$ cat src/rtl/instruction_fetch.sv
// Instruction fetch: owns the word PC, reads an async-read memory and registers IF/ID with stall, redirect and halt.
// Optional delivered-instruction counter enabled by defining INSTRUCTION_FETCH_CNT_EN.
module instruction_fetch #(
  parameter int              DW        = 32,
  parameter int              AWL       = 5,
  parameter logic [AWL-1:0]  RESET_PC  = '0,
  parameter logic [DW-1:0]   HALT_WORD = {DW{1'b1}},
  parameter logic [DW-1:0]   NOP_WORD  = '0
) (
  input  logic           clk,
  input  logic           rst_n,
  output logic [AWL-1:0] IMA,
  input  logic [DW-1:0]  IMRD,
  input  logic           STALL,
  input  logic           BR_EN,
  input  logic [AWL-1:0] BR_TGT,
  output logic [DW-1:0]  INSTR,
  output logic [AWL-1:0] PC_OUT,
  output logic           VALID,
  output logic           HALTED,
  output logic [31:0]    FETCH_CNT
);

  typedef enum logic [1:0] {BOOT, FETCH, HALT} state_t;

  state_t         state, state_nxt;
  logic [AWL-1:0] pc, pc_nxt;
  logic [DW-1:0]  instr, instr_nxt;
  logic [AWL-1:0] pc_out, pc_out_nxt;
  logic           valid, valid_nxt;

  always_ff @(posedge clk or negedge rst_n) begin
    if (!rst_n) state <= BOOT;
    else        state <= state_nxt;
  end

  always_comb begin
    state_nxt  = state;
    pc_nxt     = pc;
    instr_nxt  = instr;
    pc_out_nxt = pc_out;
    valid_nxt  = valid;
    case (state)
      BOOT: state_nxt = FETCH;
      FETCH: begin
        if (BR_EN) begin
          // redirect squashes whatever sits in IF/ID, even if stalled
          pc_nxt    = BR_TGT;
          instr_nxt = NOP_WORD;
          valid_nxt = 1'b0;
        end else if (!STALL) begin
          instr_nxt  = IMRD;
          pc_out_nxt = pc;
          valid_nxt  = 1'b1;
          if (IMRD == HALT_WORD) state_nxt = HALT;
          else                   pc_nxt    = pc + AWL'(1);
        end
      end
      HALT: begin
        if (BR_EN) begin
          pc_nxt    = BR_TGT;
          instr_nxt = NOP_WORD;
          valid_nxt = 1'b0;
          state_nxt = FETCH;
        end else if (!STALL) begin
          // halt word is consumed once downstream accepts it
          valid_nxt = 1'b0;
        end
      end
      default: state_nxt = BOOT;
    endcase
  end

  always_ff @(posedge clk or negedge rst_n) begin
    if (!rst_n) begin
      pc     <= RESET_PC;
      instr  <= NOP_WORD;
      pc_out <= '0;
      valid  <= 1'b0;
    end else begin
      pc     <= pc_nxt;
      instr  <= instr_nxt;
      pc_out <= pc_out_nxt;
      valid  <= valid_nxt;
    end
  end

  assign IMA    = pc;
  assign INSTR  = instr;
  assign PC_OUT = pc_out;
  assign VALID  = valid;
  assign HALTED = (state == HALT);

`ifdef INSTRUCTION_FETCH_CNT_EN
  logic        cap;
  logic [31:0] cnt;

  assign cap = (state == FETCH) && !BR_EN && !STALL;

  always_ff @(posedge clk or negedge rst_n) begin
    if (!rst_n)                     cnt <= '0;
    else if (cap && (cnt != '1))    cnt <= cnt + 32'd1;
  end

  assign FETCH_CNT = cnt;
`else
  assign FETCH_CNT = '0;
`endif

endmodule

$ cat config.mk
export PLATFORM = asap7
export DESIGN_NAME = instruction_fetch
export DESIGN_NICKNAME = d
export VERILOG_FILES = /design/src/rtl/instruction_fetch.sv
export SDC_FILE = /design/constraint.sdc
export NUM_CORES = 1
export LEC_CHECK = 0
export BUFFER_PORTS_ARGS = -buffer_cell BUFx2_ASAP7_75t_R
export CAP_MARGIN = 15
export CORE_AREA = 1 1 13.1 13.3
export CORNER = BC
export CTS_CLUSTER_DIAMETER = 25
export CTS_CLUSTER_SIZE = 16
export DETAILED_ROUTE_END_ITERATION = 10
export DIE_AREA = 0 0 14.1 14.3
export GPL_TIMING_DRIVEN = 1
export SLEW_MARGIN = 15
export SYNTH_ARGS = -nofsm -noshare
export SYNTH_HDL_FRONTEND = slang
export SYNTH_SLANG_ARGS = --single-unit
$ cat constraint.sdc
# times in ps, capacitances in fF
create_clock -name clk -period 465 [get_ports clk]
set_input_delay 0 -clock clk [delete_from_list [all_inputs] [get_ports clk]]
set_output_delay 0 -clock clk [all_outputs]
set_load 0.5 [all_outputs]
==> impl_metrics.env <==
export IMPL_status="finished clean"
export IMPL_grt_start_max_net_pins=46
export IMPL_io_pins=117
export IMPL_async_reset_ff_share_pct=100.0
export IMPL_period_share_pct=54.87
export IMPL_synth_fa_ha_area_share_pct=0
export IMPL_synthCells=270
export IMPL_crit_fanout=32
export IMPL_drt_wl_total_um=947
export IMPL_diodes=0
export IMPL_maxSlewViolCount=0
export IMPL_io_buffers=84
export IMPL_regToRegSetupSlack_ps=210
export IMPL_synth_distinct_cells=32
export IMPL_reg2reg_depth=6
export IMPL_num_vias=3298
export IMPL_maxCapViolations=0
export IMPL_clk_latency_ps=43
export IMPL_setup_slack_ps=209.9
export IMPL_cts_tree="built"
export IMPL_finalSetupTns_ps=0
export IMPL_clockBufferDepth=2
export IMPL_cts_buffers=5
export IMPL_hp_start="IMRD[2]"
export IMPL_ctsHtreeMaxLevel=2
export IMPL_final_cell_mix="BUFx2 (194), DFFASRHQNx1 (45), TIEHIx1 (45)"
export IMPL_viasPerCell=5.590
export IMPL_final_common_cell="BUFx2"
export IMPL_dr_wl_m3_um=454
export IMPL_dp_cells=473
export IMPL_die_w_um=14.10
export IMPL_gr_total_overflow=0
export IMPL_cp_arrival_ps=285
export IMPL_drtIter0Drc=63
export IMPL_r2r_start="state[0]"
export IMPL_required_ps=495
export IMPL_yosysWarnings=1
export IMPL_slew_headroom_pct=43.73
export IMPL_syn2layout_area_growth_pct=48.20
export IMPL_drt_antenna_violating_nets=0
export IMPL_cts_resized_gates=0
export IMPL_synth_compound_area_share_pct=17.72
export IMPL_fillers=752
export IMPL_fin_skew_ps=3.400
export IMPL_rsz0062_at_grt="false"
export IMPL_clock_fmax_mhz=3919
export IMPL_ys_flop_type="DFFASRHQNx1"
export IMPL_fp_coreArea_um2=146.3
export IMPL_p_leak_nw=24.37
export IMPL_ys_seq_area_share_pct=47.99
export IMPL_ys_seq_elements=45
export IMPL_synth_area_um2=35.55
export IMPL_worstHoldPathType="in -> reg"
export IMPL_synth_comb_area_leader="simple AND/OR/NAND/NOR gates"
export IMPL_dp_slack_ps=231.9
export IMPL_synthXorXnorAreaFrac_pct=0
export IMPL_die_area_um2=201.6
export IMPL_clock_root_buffer="BUFx4"
export IMPL_grt_usage_pct=5.696
export IMPL_dr_wl_m4_um=110
export IMPL_worstReg2RegEnd="INSTR[20]"
export IMPL_powerDensity_nw_per_um2=6096
export IMPL_holdWs_ps=2.078
export IMPL_clk_pin_slew_worst_paths_ps=21
export IMPL_start_util_pct=24.29
export IMPL_critPathKind="reg -> reg"
export IMPL_hpwl_um=652.9
export IMPL_worstSetupStartpointType="flip-flop"
export IMPL_finalSetupViolations=0
export IMPL_layout_min_cycle_time_ps=255.1
export IMPL_cts_sinks=45
export IMPL_first_global_vias=3249
export IMPL_cp_end_kind="flip-flop"
export IMPL_die_h_um=14.30
export IMPL_drive_gt1_share_pct=46.00
export IMPL_synth_area_per_cell_um2=0.1317
export IMPL_drc=0
export IMPL_wl_m2_um=319
export IMPL_final_hold_viol_count=0
export IMPL_final_cells=590
export IMPL_row_count=45
export IMPL_vdd_ir_drop_worst_v=0.001488
export IMPL_min_to="INSTR[2]"
export IMPL_grt_pass1_wl_um=1488
export IMPL_holdPathStages=5
export IMPL_yosys_area_share_simple_pct=17.92
export IMPL_dr_pass1_iters=2
export IMPL_worst_pin_slew_ps=180.1
export IMPL_routabilityCongestion=0.5451
export IMPL_wl_per_cell_um=1.605
export IMPL_nets=540
## layout make-up
type	instances	area [µm²]	area share, %
Clock buffer	6	0.5832	1.107
Clock inverter	2	0.1750	0.3321
Inverter	47	2.129	4.041
Multi-Input combinational cell	130	12.67	24.05
Sequential cell	45	17.06	32.38
Tap cell	90	2.624	4.982
Tie cell	77	3.368	6.394
Timing Repair Buffer	193	14.07	26.71
## metrics by stage
step	utilization (%)	instance area, µm²	power, mW
3_3_place_gp	30.05	43.97	0.2209
5_1_grt	36.00	52.68	0.3355
2_1_floorplan	-	38.83	0.1954
4_1_cts	35.66	52.17	0.3231
3_5_place_dp	30.05	43.97	0.2215
6_report	36.00	52.68	0.3211
## worst max path at each step
stage	from	endpoint	depth (start not counted)
after floorplan	state[0]	IMA[4]	6
after global placement	state[0]	IMA[4]	5
after detailed placement	state[0]	IMA[4]	5
after CTS	state[0]	INSTR[13]	6
after global routing	state[0]	INSTR[21]	6
final	state[0]	INSTR[20]	6
## what timing repair did
item                                   in CTS  in global routing
setup buffers                               0                  0
endpoints found under the hold margin      85                 48
hold buffers                              102                  7
## routing by layer
layer | global-route usage, % | share of wire (%) | vias to the layer above
M3 | 11.53 | 48 | 242
M6 | 0 | 0 | 0
M4 | 2.236 | 12 | 72
M2 | 11.28 | 34 | 1741
M1 | - | - | 1243
M7 | 0 | 0 | -
M5 | 2.750 | 6.5 | 0
## Yosys cell counts, types with 4 or more instances
library cell / count / share of area, %
AND2x2: 5 / 1.2
AND3x1: 34 / 8.4
AND4x1: 8 / 2.3
AO21x1: 34 / 8.4
AOI21x1: 4 / 1.3
BUFx2: 37 / 7.6
BUFx3: 6 / 1.5
DFFASRHQNx1: 45 / 48
INVx1: 44 / 5.4
NAND2x1: 6 / 1.5
OA21x2: 13 / 3.7
OR4x1: 4 / 1.1
## cells by family after synthesis
logic type | Yosys count
compound gates | 62
flops | 45
buf+inv | 93
other cells | 2
simple gates | 68
## sequential cells by signal, indices dropped and copies added (netlist names)
name	cells
INSTR	32
IMA	5
VALID	1
PC_OUT	5
state	2
## power by group
part	total (mW)	internal, mW	switching, mW
sequential	0.134	0.126	0.00883
combinational	0.106	0.0589	0.0468
clock	0.0810	0.0316	0.0494
total	0.321	0.216	0.105
## worst max-delay path, cell delays in order (launching register included)
cell and delay [ps]:
DFFASRHQNx1 63, INVx4 16, NAND2x1 17, OAI21x1 73, AND3x1 27, BUFx2 14
AO21x1 11
(Power assumes the default switching activity.)
